**src/rtl/csa_accumulator.sv**
```systemverilog
// csa_accumulator: streaming multi-operand accumulator.
// Each accepted operand is folded into a redundant sum/carry pair with a 3:2
// carry-save stage. On the packet's last beat the pair is resolved CHUNK bits
// per cycle by a carry-propagate adder. The result is then offered on a
// valid/ready output.
// Ports:
//   clk, rst_n            clock (rising edge), async active-low reset
//   in_valid/in_ready     operand handshake; in_data operand, in_last end of packet
//   out_valid/out_ready   result handshake; out_data resolved sum mod 2^ACC_WIDTH
//   busy                  packet in progress (partial S/C, resolving, or result pending)
module csa_accumulator #(
    parameter int unsigned WIDTH     = 16,
    parameter int unsigned ACC_WIDTH = 24,
    parameter int unsigned CHUNK     = 8,
    parameter int unsigned SIGNED    = 1
) (
    input  logic                 clk,
    input  logic                 rst_n,
    input  logic                 in_valid,
    output logic                 in_ready,
    input  logic [WIDTH-1:0]     in_data,
    input  logic                 in_last,
    output logic                 out_valid,
    input  logic                 out_ready,
    output logic [ACC_WIDTH-1:0] out_data,
    output logic                 busy
);

    localparam int unsigned NCHUNK = (ACC_WIDTH + CHUNK - 1) / CHUNK;
    localparam int unsigned PAD_W  = NCHUNK * CHUNK;
    localparam int unsigned IDX_W  = (NCHUNK > 1) ? $clog2(NCHUNK) : 1;
    localparam int unsigned SH_W   = $clog2(PAD_W) + 1;

    localparam logic [1:0] ST_ACCUM   = 2'd0;
    localparam logic [1:0] ST_RESOLVE = 2'd1;
    localparam logic [1:0] ST_DONE    = 2'd2;

    logic [1:0]           state, state_n;
    logic [ACC_WIDTH-1:0] s, s_n;
    logic [ACC_WIDTH-1:0] c, c_n;
    logic [ACC_WIDTH-1:0] result, result_n;
    logic [IDX_W-1:0]     idx, idx_n;
    logic                 carry, carry_n;
    logic                 pending, pending_n;
    logic                 in_ready_n, out_valid_n, busy_n;
    logic [ACC_WIDTH-1:0] out_data_n;

    logic [ACC_WIDTH-1:0] x_sext, x_zext, x;
    logic                 beat;
    logic [PAD_W-1:0]     s_pad, c_pad;
    logic [SH_W-1:0]      shamt;
    logic [CHUNK-1:0]     s_slice, c_slice;
    logic [CHUNK:0]       chunk_sum;
    logic [ACC_WIDTH-1:0] chunk_bits;

    // Operand extension to accumulator width.
    assign x_sext = ACC_WIDTH'($signed(in_data));
    assign x_zext = ACC_WIDTH'(in_data);
    assign x      = (SIGNED != 0) ? x_sext : x_zext;
    assign beat   = in_valid & in_ready;

    // One CPA chunk. S/C are zero-padded so a partial top chunk needs no special case.
    // Bits of the top chunk above ACC_WIDTH fall off in the final truncation.
    always_comb begin
        s_pad      = PAD_W'(s);
        c_pad      = PAD_W'(c);
        shamt      = SH_W'(idx) * SH_W'(CHUNK);
        s_slice    = CHUNK'(s_pad >> shamt);
        c_slice    = CHUNK'(c_pad >> shamt);
        chunk_sum  = (CHUNK+1)'(s_slice) + (CHUNK+1)'(c_slice) + (CHUNK+1)'(carry);
        chunk_bits = ACC_WIDTH'(PAD_W'(chunk_sum[CHUNK-1:0]) << shamt);
    end

    // State and datapath registers.
    always_ff @(posedge clk or negedge rst_n) begin
        if (!rst_n) begin
            state     <= ST_ACCUM;
            s         <= '0;
            c         <= '0;
            result    <= '0;
            idx       <= '0;
            carry     <= 1'b0;
            pending   <= 1'b0;
            in_ready  <= 1'b1;
            out_valid <= 1'b0;
            out_data  <= '0;
            busy      <= 1'b0;
        end else begin
            state     <= state_n;
            s         <= s_n;
            c         <= c_n;
            result    <= result_n;
            idx       <= idx_n;
            carry     <= carry_n;
            pending   <= pending_n;
            in_ready  <= in_ready_n;
            out_valid <= out_valid_n;
            out_data  <= out_data_n;
            busy      <= busy_n;
        end
    end

    // Next-state and next-output logic.
    always_comb begin
        state_n     = state;
        s_n         = s;
        c_n         = c;
        result_n    = result;
        idx_n       = idx;
        carry_n     = carry;
        pending_n   = pending;
        in_ready_n  = in_ready;
        out_valid_n = out_valid;
        out_data_n  = out_data;

        case (state)
            ST_ACCUM: begin
                if (beat) begin
                    s_n = s ^ c ^ x;
                    c_n = ((s & c) | (c & x) | (x & s)) << 1;
                    if (in_last) begin
                        state_n    = ST_RESOLVE;
                        idx_n      = '0;
                        carry_n    = 1'b0;
                        result_n   = '0;
                        pending_n  = 1'b0;
                        in_ready_n = 1'b0;
                    end else begin
                        pending_n = 1'b1;
                    end
                end
            end
            ST_RESOLVE: begin
                result_n = result | chunk_bits;
                carry_n  = chunk_sum[CHUNK];
                idx_n    = idx + IDX_W'(1);
                if (idx == IDX_W'(NCHUNK - 1)) begin
                    state_n     = ST_DONE;
                    idx_n       = '0;
                    carry_n     = 1'b0;
                    out_valid_n = 1'b1;
                    out_data_n  = result | chunk_bits;
                end
            end
            ST_DONE: begin
                if (out_ready) begin
                    state_n     = ST_ACCUM;
                    s_n         = '0;
                    c_n         = '0;
                    out_valid_n = 1'b0;
                    out_data_n  = '0;
                    in_ready_n  = 1'b1;
                end
            end
            default: begin
                state_n     = ST_ACCUM;
                in_ready_n  = 1'b1;
                out_valid_n = 1'b0;
                out_data_n  = '0;
            end
        endcase

        busy_n = (state_n != ST_ACCUM) || pending_n;
    end

endmodule

```
**config.mk**
```make
export PLATFORM = ihp-sg13g2
export DESIGN_NAME = csa_accumulator
export DESIGN_NICKNAME = d
export VERILOG_FILES = /design/src/rtl/csa_accumulator.sv
export SDC_FILE = /design/constraint.sdc
export NUM_CORES = 1
export LEC_CHECK = 0
export ABC_AREA = 1
export BUFFER_PORTS_ARGS = -buffer_cell sg13g2_buf_2
export CORE_ASPECT_RATIO = 1.4
export CORE_MARGIN = 20
export CORE_UTILIZATION = 45
export CTS_CLUSTER_SIZE = 4
export DETAILED_ROUTE_END_ITERATION = 6
export GPL_TIMING_DRIVEN = 0
export PLACE_DENSITY = 0.69
export SYNTH_ARGS = -nofsm -noshare
export SYNTH_HDL_FRONTEND = slang
export SYNTH_SLANG_ARGS = --single-unit
export TNS_END_PERCENT = 10
```
**constraint.sdc**
```tcl
create_clock -name clk -period 4.55 [get_ports clk]
set_input_delay 0.2275 -clock clk [delete_from_list [all_inputs] [get_ports clk]]
set_output_delay 0.2275 -clock clk [all_outputs]
set_load 0.03 [all_outputs]
```
# Yosys cells after proc, flatten, opt, wreduce, memory -nomap -nowiden
# Cells that the tools add are included.
dict set report totals {
  output_inout_bits 27
  reg_bits 105
  wordCells 75
  inputBits 21
}
dict set report op_classes {
  bitwise 11
  n_shift 3
  n_eq_ne 7
  reduce_logical 9
  addsub 3
  muxes 31
}
# operator count
set op_table {}
lappend op_table {{$mux W24} 6}
lappend op_table {{$pmux W24 S2} 3}
lappend op_table {{$pmux W24 S3} 1}
lappend op_table {{$and A23 B23 Y23} 3}
lappend op_table {{$shr A24 B5 Y8} 2}
lappend op_table {{$xor A24 B24 Y24} 2}
lappend op_table {{$or A23 B23 Y23} 2}
lappend op_table {{$or A24 B24 Y24} 1}
lappend op_table {{$shl A8 B5 Y24} 1}
lappend op_table {{$mux W2} 7}
lappend op_table {{$add A8 B8 Y9} 1}
lappend op_table {{$add A9 B1 Y9} 1}
lappend op_table {{$mux W1} 9}
lappend op_table {{$reduce_and A3 Y1} 3}
lappend op_table {{$ne A2 B2 Y1 const B} 4}
lappend op_table {{$pmux W1 S3} 2}
lappend op_table {{$pmux W2 S3} 1}
lappend op_table {{$reduce_bool A2 Y1} 3}
lappend op_table {{$eq A2 B2 Y1 const B} 2}
lappend op_table {{$pmux W2 S2} 1}
lappend op_table {{$reduce_and A4 Y1} 1}
lappend op_table {{$add A2 B1 Y2 const B} 1}
lappend op_table {{$eq A2 B1 Y1 const B} 1}
lappend op_table {{$logic_not A2 Y1} 1}
lappend op_table {{other kinds (4)} 5}

# Logic depth before layout (Yosys ltp)
# Gate-level depths: netlist of the first run.
dict set report logic_depth {
  depth_word 7
  mapped_depth 24
  depth_no_buf 24
}

# Worst setup path after synthesis of the first run
# OpenSTA, ideal clock, no wires.
dict set report synth_timing {
  path_type {reg-to-reg}
  from {reg idx[0]}
  to {reg out_data[22]}
  path_buffers 1
  t_arrival_ps 1550
  setup_ps 128
  path_stages_with_launch 23
  slack_ps 2872
  synth_period_minus_slack_ps 1678
  t_required_ps 4422
  path_cell_list {dfrbpq_1 inv_8 buf_16 nor2_2 nand2_2 o21ai_1 nor2_2 o21ai_1 nand2_2 nand2_2 nand2_2 nand2_2 nand2_2 nand2_2 nand2_2 nand2_2 nand2_2 nand2_2 xnor2_1 nand2_2 nor2_2 o21ai_1 o21ai_1}
}
dict set report synth_between {
  elab_chain_len 7
  elab_cells_between_ends 11
  cone_classes {add/sub: 2; eq/ne: 2; shift: 3; mux: 2; bitwise: 1; reduce/logical: 1}
}
# element line_no
set synth_rtl {}
lappend synth_rtl {{start, declared} 42} ;# logic [IDX_W-1:0] idx, idx_n;
lappend synth_rtl {{start signal, assigned} 93} ;# idx <= idx_n;
lappend synth_rtl {{$shr A24 B5 Y8 (on tied branches)} {68, 69}}
lappend synth_rtl {{$add A8 B8 Y9} 70} ;# chunk_sum = (CHUNK+1)'(s_slice) + (CHUNK+1)'(c_slice) + (CHUNK+1)'(carry);
lappend synth_rtl {{$add A9 B1 Y9} 70}
lappend synth_rtl {{$shl A8 B5 Y24} 71} ;# chunk_bits = ACC_WIDTH'(PAD_W'(chunk_sum[CHUNK-1:0]) << shamt);
lappend synth_rtl {{$or A24 B24 Y24} 142} ;# out_data_n = result | chunk_bits;
lappend synth_rtl {{$mux W24} 137} ;# if (idx == IDX_W'(NCHUNK - 1)) begin
lappend synth_rtl {{$pmux W24 S3} 116} ;# case (state)
lappend synth_rtl {{end signal, assigned} 98} ;# out_data <= out_data_n;
lappend synth_rtl {{end, declared} 25} ;# output logic [ACC_WIDTH-1:0] out_data,
# Several ways; a longest one is shown, not always the timed one. The select of a mux whose other input is x is not followed.
# A chain may end at the register's enable or synchronous reset.

# Worst setup path after layout of the first run
dict set report layout_timing {
  from {reg idx[0]}
  to {reg out_data[5]}
}
# Same word-level chain as after synthesis.

==> impl_metrics.tcl, run 1 <==
set metrics [dict create \
    end_kind "flop" \
    tns_ps 0 \
    wl_metal3_mm 7.95 \
    die_w_um 166 \
    hold_viol 0 \
    synth.net_count 695 \
    hold_slack_ps 144 \
    synthMuxAreaShare_pct 0 \
    ys.warnings.count 1 \
    critPathKind "reg2reg" \
    p_leak_uw 0.681 \
    fill_cells 1224 \
    antenna_left 0 \
    postLayoutCoreUtil_pct 54.0 \
    p_sw_uw 1320 \
    via_per_inst 6.11 \
    post-cts-setup-buffers 0 \
    via_count 4841 \
    grt_max_degree 17 \
    antenna_found_initial 0 \
    cap_violations 0 \
    yosys_register_bits 104 \
    cts_sinks 104 \
    ys.flop_type "dfrbpq_1" \
    crit_required_ps 4720 \
    postRouteWirelength_mm 19.6 \
    final.min_clock_period_ps 2330 \
    outcome "finished, violations left" \
    fin_crit_sh_pct 51.1 \
    clock_power_share_pct 19.2 \
    diodes 0 \
    synth_comb_area_leader "simple AND/OR/NAND/NOR gates" \
    cts-resized-gates 0 \
    crit_arrival_ps 2500 \
    pwr-share-seq_pct 45.3 \
    final_common_cell "nand2_1" \
    htreeDepth 4 \
    io_buffers 46 \
    grt_pass1_wl_mm 31.2 \
    fin_skew_ps 9.64 \
    grt.total_usage_pct 7.47 \
    crit_fanout 8 \
    clockRootBuffer "buf_8" \
    combPwrFrac_pct 35.5 \
    floorplan.initialDensity_pct 46.8 \
    fanout_violations 1 \
    metal2_length_mm 10.8 \
    clockBufferDepth 2 \
    rsz0062_at_grt "no" \
    worst-slew-pin-transition_ps 261 \
    netlist_area_um2 10000 \
    ys_types 31 \
    final_cell_mix "nand2_1, dfrbpq_1, o21ai_1, inv_1, buf_1" \
    hold_path.class "in2reg" \
    wl_metal4_um 798 \
    start_kind "flop" \
    cts_buffers 17 \
    drc 0 \
    drive_gt1_share_pct 13.3 \
    cts.clk_slew.worst_paths_ps 30 \
    num_io_pins 48 \
    relSlewSlack_pct 89.6 \
    gp_congestion 0.516 \
    cts_tree "done" \
    clkLatencyLatePin_ps 300 \
    taps 0 \
    wire_per_inst_um 24.7 \
    area_growth_pct 15.5 \
    switching_share_pct 31.7 \
    dpl.hpwl_mm 15.6 \
    firstDrtPassIters 5 \
    die-area_um2 35900 \
    synth_compound_area_share_pct 16.5 \
    yosysSeqAreaShare_pct 50.9 \
    synthXorXnorAreaFrac_pct 1.89 \
    power_density_nw_per_um2 360 \
    violations "max-fanout violations" \
    core_area_um2 21400 \
    synth-simple-area-share_pct 22.5 \
    layout.nets 807 \
    grt_remaining_overflow 0 \
    slew_violations 0 \
    ctsHoldBuffers 0 \
    ir_drop_v 0.00481 \
    power.internal_uw 2840 \
    syn_inst 674 \
    final-setup-viol-count 0 \
    syn_avg_cell_area_um2 14.8 \
    fmax_ghz 0.430 \
    die_h_um 216 \
    first_global_vias 4869 \
    drt_iter0_drc 250 \
    row_count 45 \
]
## final timing paths
kind	start	end	slack (ps)	cells after the start
max	idx[0]	out_data[5]	2220	14
min	in_data[0]	s[0]	140	3
max reg2reg	idx[0]	out_data[5]	2220	14
min reg2reg	out_data[17]	out_data[17]	290	2
max in group asynchronous	rst_n	out_data[2]	3590	5
min in group asynchronous	rst_n	result[9]	440	3
## worst max-delay path: stages (launching register included)
cell,delay (ps)
dfrbpq_1,270
buf_8,120
buf_1,160
buf_2,130
buf_1,180
buf_2,140
buf_1,150
o21ai_1,130
a22oi_1,130
xor2_1,190
xor2_1,180
nand2_1,150
nor2_1,100
o21ai_1,90
a21oi_1,70
## routing by layer
metal	track usage (%)	part of all wire, %	vias to the layer above
Metal5	0	0.051	-
Metal4	0.248	4.1	2
Metal3	10.9	41	119
Metal2	19.8	55	2202
Metal1	-	-	2518
## through the flow
| step | std cells | total power (uW) | worst slack, ps | instance area, um^2 |
|---|---|---|---|---|
| after floorplan | 674 | 2920 | 2870 | 10000 |
| after CTS | 791 | 4180 | 2230 | 11500 |
| after detailed placement | 766 | 3370 | 2250 | 10800 |
| final | 792 | 4160 | 2220 | 11600 |
| after global placement | 720 | 3270 | 2660 | 10400 |
| after global routing | 792 | 4410 | 2030 | 11600 |
## kinds of logic (layout without fill, tap and decap cells)
group                     after synthesis  in the layout
and+or+nand+nor                       274            274
xor gates and xnor gates               13             13
buffers and inverters                 104            222
AOI/OAI and AO/OA                     179            179
DFF                                   104            104
## power by group through the flow
stage | Combinational (uW) | Sequential, uW | Clock, uW
after floorplan | 994 | 1930 | 0
after detailed placement | 1470 | 1900 | 0
final | 1480 | 1890 | 798
after global placement | 1380 | 1890 | 0
after CTS | 1480 | 1890 | 811
after global routing | 1650 | 1920 | 843
## registers in the layout (all words and copies together), names as in the netlist
name / cells
result: 24
idx: 2
state: 2
s: 24
busy: 1
pending: 1
out_valid: 1
out_data: 24
carry: 1
c: 23
in_ready: 1
## Yosys cell counts, types with 3 or more instances
cell type  number  share of area [%]
inv_1          70                3.8
o21ai_1       102                9.2
buf_1          17                1.2
nand2_1       154                 11
nand3b_1       21                2.7
or2_2           5               0.54
buf_8           7                1.7
nand2_2        15                1.6
xor2_1         10                1.5
a21oi_1        61                5.5
xnor2_1         3               0.44
nand2b_1        7               0.63
nor2b_1         5               0.45
nor2_1         48                3.5
a22oi_1        15                1.6
buf_2           4               0.36
dfrbpq_1      104                 51
nand3_1         8               0.73
nor2_2          4               0.44
## layout make-up
cell class	count	area (um^2)	area share (%)
multi-input cells	466	4090	35.4
plain buffers	31	399	3.45
inverters	73	417	3.61
flip-flops and latches	104	5090	44.1
clock inverters	8	43.5	0.377
repair buffers	93	758	6.56
clock buffers	17	749	6.48
Note: power is estimated with default switching activity, not from simulation.
==> run 2: changes to the inputs <==
Settings changed: ABC_AREA 1 to 0, PLACE_DENSITY 0.69 to 0.72.
Clock period 4.55 ns to 2.1 ns, I/O delays scaled along.
==> impl_metrics.tcl, run 2 <==
set metrics [dict create \
    outcome "finished, violations left" \
    violations "max-fanout violations" \
    synth.top_cells.by_count "dfrbpq_1, nor2_1, a21oi_1, xnor2_1, nand2_1" \
    via_count 4601 \
    taps 0 \
    io_buffers 46 \
    cts_buffers 17 \
    rr_worst_depth 12 \
    yosys_register_bits 104 \
    postLayoutCoreUtil_pct 54.2 \
    area_growth_pct 16.5 \
    gp_congestion 0.476 \
    clockBufferDepth 2 \
    crit_arrival_ps 2190 \
    post-synth-top-count-cell "dfrbpq_1" \
    synth_compound_area_share_pct 14.9 \
    diodes 0 \
    final-setup-viol-count 0 \
    drive_gt1_share_pct 11.2 \
    syn_avg_cell_area_um2 16.7 \
    clkLatencyLatePin_ps 300 \
    crit_required_ps 2270 \
    synth_top_area_share_pct 51.6 \
    dpl.hpwl_mm 15.5 \
    fanout_violations 1 \
    critPathKind "reg2reg" \
    crit_top_cell "buf_8" \
    p_leak_uw 0.684 \
    layout.nets 729 \
    first_global_vias 4586 \
    cpPeakStageDelay_ps 230 \
    fmax_ghz 0.495 \
    yosysSeqAreaShare_pct 51.6 \
    clockRootBuffer "buf_8" \
    die_w_um 165 \
    drc 0 \
    ir_drop_v 0.0108 \
    synth_area_leader_cell "dfrbpq_1" \
    htreeDepth 4 \
    antenna_found_initial 0 \
    ys.warnings.count 1 \
    die_h_um 215 \
    core_area_um2 21200 \
    crit_fanout 8 \
    cp_cell_sequence "nor2b_2 > buf_8 > buf_8 > buf_1 > a22oi_1 > and2_1 > a21o_1 > a221oi_1 > or3_2 > nand3_1 > a21oi_1 > o21ai_1" \
    grt_pass1_wl_mm 31.2 \
    cts.clk_slew.worst_paths_ps 30 \
    antenna_left 0 \
    slowest_stage "dfrbpq_1" \
    syn_inst 592 \
    hold_path.class "in2reg" \
    final.min_clock_period_ps 2020 \
    synth.net_count 613 \
    synthXorXnorAreaFrac_pct 8.67 \
    final_cell_mix "dfrbpq_1, nor2_1, buf_1, a21oi_1" \
    start_kind "flop" \
    firstDrtPassIters 5 \
    drt_iter0_drc 197 \
    row_count 45 \
    hold_depth 3 \
    via_per_inst 6.44 \
    dp.cells 683 \
    power_density_nw_per_um2 753 \
    floorplan.initialDensity_pct 46.5 \
    ys_types 29 \
    tns_ps 0 \
    largest_registers "out_data (24), result (24), s (24)" \
    yosys-top-cells-area "dfrbpq_1, xnor2_1, nor2_1" \
    slew_violations 0 \
    fin_crit_sh_pct 96.3 \
    cap_violations 0 \
    ys.flop_type "dfrbpq_1" \
    fin_cells 714 \
    synthMuxAreaShare_pct 2.76 \
    final_common_cell "dfrbpq_1" \
    synth_comb_area_leader "simple AND/OR/NAND/NOR gates" \
    die-area_um2 35600 \
    grt_max_degree 17 \
    hold_viol 0 \
    fill_cells 1158 \
    rsz0062_at_grt "yes" \
    grt_remaining_overflow 0 \
    netlist_area_um2 9880 \
    relSlewSlack_pct 85.5 \
    grt.total_usage_pct 7.84 \
    synth-simple-area-share_pct 16.6 \
    postRouteWirelength_mm 19.8 \
    cts_sinks 104 \
    cts_tree "done" \
    num_io_pins 48 \
    end_kind "flop" \
    worst-slew-pin-transition_ps 363 \
    wire_per_inst_um 27.8 \
    fin_skew_ps 6.40 \
]
## run 2: changes by cell type after synthesis, sizes merged, moves of 5 or more
cell,before,now
a22oi,15,31
nand3b,21,1
nand2,169,44
mux2,0,15
a21o,1,25
buf,31,36
nor3,2,25
inv,73,26
xnor2,3,52
o21ai,102,33
a21oi,61,56
nor2,52,97
and2,1,11
## run 2: repair_timing
item / CTS / global route
gates resized for setup: 3 / 3
pin swaps: 0 / 2
endpoints found under the hold margin: 3 / 0
setup endpoints to repair: 4 / 7
hold buffers: 3 / 0
setup buffers: 0 / 3
## run 2: worst paths after layout
kind / from / end / slack [ps]
worst max-delay path: idx[0] / out_data[22] / 80
worst max register to register: idx[0] / out_data[22] / 80
worst min-delay path: in_data[0] / c[1] / 20
worst min register to register: out_data[18] / out_data[18] / 280
max in group asynchronous: rst_n / out_data[5] / 1330
min in group asynchronous: rst_n / s[14] / 390
## run 2: metal layers
layer	vias to the layer above	global-route usage (%)	share of wire (%)	routed length, um
Metal2	2126	21.8	56	11200
Metal5	-	0	0	0
Metal4	0	0.165	4.7	928
Metal3	155	10.6	39	7750
Metal1	2320	-	-	-
## run 2: final cells by class
cell class                      count  area [um^2]  share of cell area [%]
Clock buffer                       17          749                    6.51
Inverter                           26          142                    1.23
Sequential cell                   104         5090                    44.3
Clock inverter                      8         43.5                   0.379
Buffer                             36          399                    3.47
Multi-Input combinational cell    426         4250                    36.9
Timing Repair Buffer               97          827                    7.19
## run 2: logic make-up (layout without fill, tap and decap cells)
kind of cell,after synthesis,in the layout
compound gates,146,146
xor+xnor,59,59
buf+inv,62,184
flops,104,104
mux,15,15
simple gates,206,206
## run 2: critical path: cells and delay by family (launching register included)
kind / cells / cell delay, ps
AOI/OAI and AO/OA: 5 / 730
and+or+nand+nor: 4 / 590
buffers and inverters: 3 / 350
DFF: 1 / 230
## run 2: power by group
group          switching, uW  internal, uW  total, uW
clock                    578          1150       1730
sequential               426          3820       4250
combinational           1540          1140       2680
total                   2540          6120       8660
## run 2: metrics by stage
stage	setup WS [ps]	power [uW]	area, um^2	hold WS, ps
5_1_grt	-69.8	9080	11500	19.0
3_5_place_dp	-118	6870	10600	273
4_1_cts	71.1	8630	11500	8.87
6_report	78.2	8660	11500	20.2
2_1_floorplan	386	6010	9880	186
3_3_place_gp	249	6700	10300	269
==> run 3: changes to the inputs <==
Settings changed: PLACE_DENSITY 0.72 to not set, SKIP_LAST_GASP set to 1.
Clock period 2.1 ns to 2.06 ns, I/O delays scaled along.
==> impl_metrics.tcl, run 3 (synthesis results as in run 2) <==
set metrics [dict create \
    grt_remaining_overflow 0 \
    fin_skew_ps 7.37 \
    first_global_vias 4588 \
    rrSetupSlack_ps 120 \
    fin_crit_sh_pct 94.0 \
    grt_pass1_wl_mm 30.8 \
    power_uw 8870 \
    final.min_clock_period_ps 1940 \
    firstDrtPassIters 4 \
    dp.cells 679 \
    diodes 0 \
    power_density_nw_per_um2 769 \
    r2r_end "result[23]" \
    violations "max-fanout violations" \
    drive_gt1_share_pct 10.9 \
    grt.total_usage_pct 7.74 \
    grt_max_degree 17 \
    fin_cells 718 \
    hold_path.class "in2reg" \
    crit_arrival_ps 2100 \
    ir_drop_v 0.0270 \
    wl_metal3_mm 7.71 \
    fill_cells 1192 \
    outcome "finished, violations left" \
    pwr-share-seq_pct 49.0 \
    die_h_um 215 \
    critPathLaunch "idx[1]" \
    via_per_inst 6.37 \
    cts_buffers 17 \
    drt_iter0_drc 238 \
    crit_required_ps 2230 \
    hold_depth 3 \
    cpPeakStageDelay_ps 220 \
    slowest_stage "or4_1" \
    critPathKind "reg2reg" \
    cap_violations 0 \
    row_count 45 \
    cts_sinks 104 \
    clkLatencyLatePin_ps 300 \
    layout.nets 733 \
    antenna_found_initial 0 \
    wl_metal4_um 774 \
    start_kind "flop" \
    final_common_cell "dfrbpq_1" \
    relSlewSlack_pct 85.6 \
    timing.rr.start "idx[1]" \
    cp_cell_sequence "buf_16 > nor2b_2 > buf_8 > buf_8 > buf_1 > a22oi_1 > and2_1 > a21o_1 > a221oi_1 > or4_1 > a22oi_1 > buf_4 > mux2_1 > o21ai_1" \
    hold_slack_ps 30.2 \
    end_kind "flop" \
    area_growth_pct 16.7 \
    rsz0062_at_grt "yes" \
    placed_area_um2 10600 \
    postRouteWirelength_mm 19.9 \
    htreeDepth 4 \
    largest_registers "out_data (24), result (24), s (24)" \
    clockRootBuffer "buf_8" \
    combPwrFrac_pct 31.0 \
    pre_cts_slack_ps -50.6 \
    power.internal_uw 6260 \
    hold_end "c[1]" \
    metal2_length_mm 11.5 \
    final_area_um2 11500 \
    final-setup-viol-count 0 \
    drc 0 \
    io_buffers 46 \
    num_io_pins 48 \
    hold_viol 0 \
    wire_per_inst_um 27.8 \
    cts.clk_slew.worst_paths_ps 30 \
    gp_congestion 0.482 \
    p_leak_uw 0.672 \
    antenna_left 0 \
    dpl.hpwl_mm 15.8 \
    worst-slew-pin-transition_ps 360 \
    via_count 4575 \
    p_sw_uw 2610 \
    final_cell_mix "dfrbpq_1, nor2_1, buf_1, a21oi_1, xnor2_1" \
    cts_tree "done" \
    die_w_um 165 \
    clockBufferDepth 2 \
    slew_violations 0 \
    taps 0 \
    rr_worst_depth 14 \
    floorplan.initialDensity_pct 46.5 \
    crit_fanout 8 \
    fanout_violations 1 \
    switching_share_pct 29.4 \
    core_area_um2 21200 \
    fin_ws_ps 123 \
    fmax_ghz 0.516 \
    worstHoldStart "in_data[0]" \
    die-area_um2 35600 \
    clock_power_share_pct 19.9 \
]
==> run 3: changes by cell type in the layout (fill, tap and decap cells not counted) <==
cell     change
buf_2        -2
a21oi_1      -1
nor2_1       +1
nor2_2       -1
a21oi_2      +1
buf_1        +6
==> run 3: layout make-up <==
cell class	count	area, um^2	share of cell area [%]
Buffer	36	397	3.45
Clock buffer	17	749	6.50
Clock inverter	8	43.5	0.378
Inverter	26	142	1.23
Multi-Input combinational cell	426	4250	36.9
Sequential cell	104	5090	44.2
Timing Repair Buffer	101	855	7.41
==> run 3: through the flow <==
stage               setup TNS (ps)  utilization, %
finish                           0            54.3
global route                  -186            54.3
CTS                              0            53.9
detailed placement            -124            49.9
global placement                 0            48.5
floorplan                        0               -
==> run 3: critical path, delay by kind of cell, from the launching register on <==
kind            cells  cell delay (ps)
buf+inv             5              520
mux                 1              170
compound gates      5              490
flops               1              210
simple gates        3              390
==> run 3: worst max path at each step <==
stage	end	slack, ps	cells after the start
floorplan	result[23]	350	13
global placement	out_data[22]	220	12
detailed placement	result[23]	-50	13
CTS	result[23]	20	14
global route	result[23]	-50	14
finish	result[23]	120	14
==> run 3: what timing repair did <==
action | CTS | global route
pin swaps | 0 | 7
hold buffers | 3 | 0
resized for setup | 1 | 3
setup buffers | 0 | 11
endpoints found under the hold margin | 3 | 0
setup endpoints to repair | 4 | 16
==> run 3: power by group through the flow <==
stage / combinational, uW / clock (uW) / sequential [uW]
after floorplan: 1720 / 0 / 4410
after global placement: 2510 / 0 / 4350
after detailed placement: 2630 / 0 / 4370
after CTS: 2650 / 1790 / 4350
after global routing: 3020 / 1850 / 4420
final: 2750 / 1770 / 4350
==> run 3: metal layers <==
layer   part of all wire (%)  up-vias  GRT usage, %
Metal2                    57     2134          21.3
Metal4                   3.9        0         0.204
Metal3                    39      111          10.6
Metal1                     -     2330             -
Metal5                     0        -             0
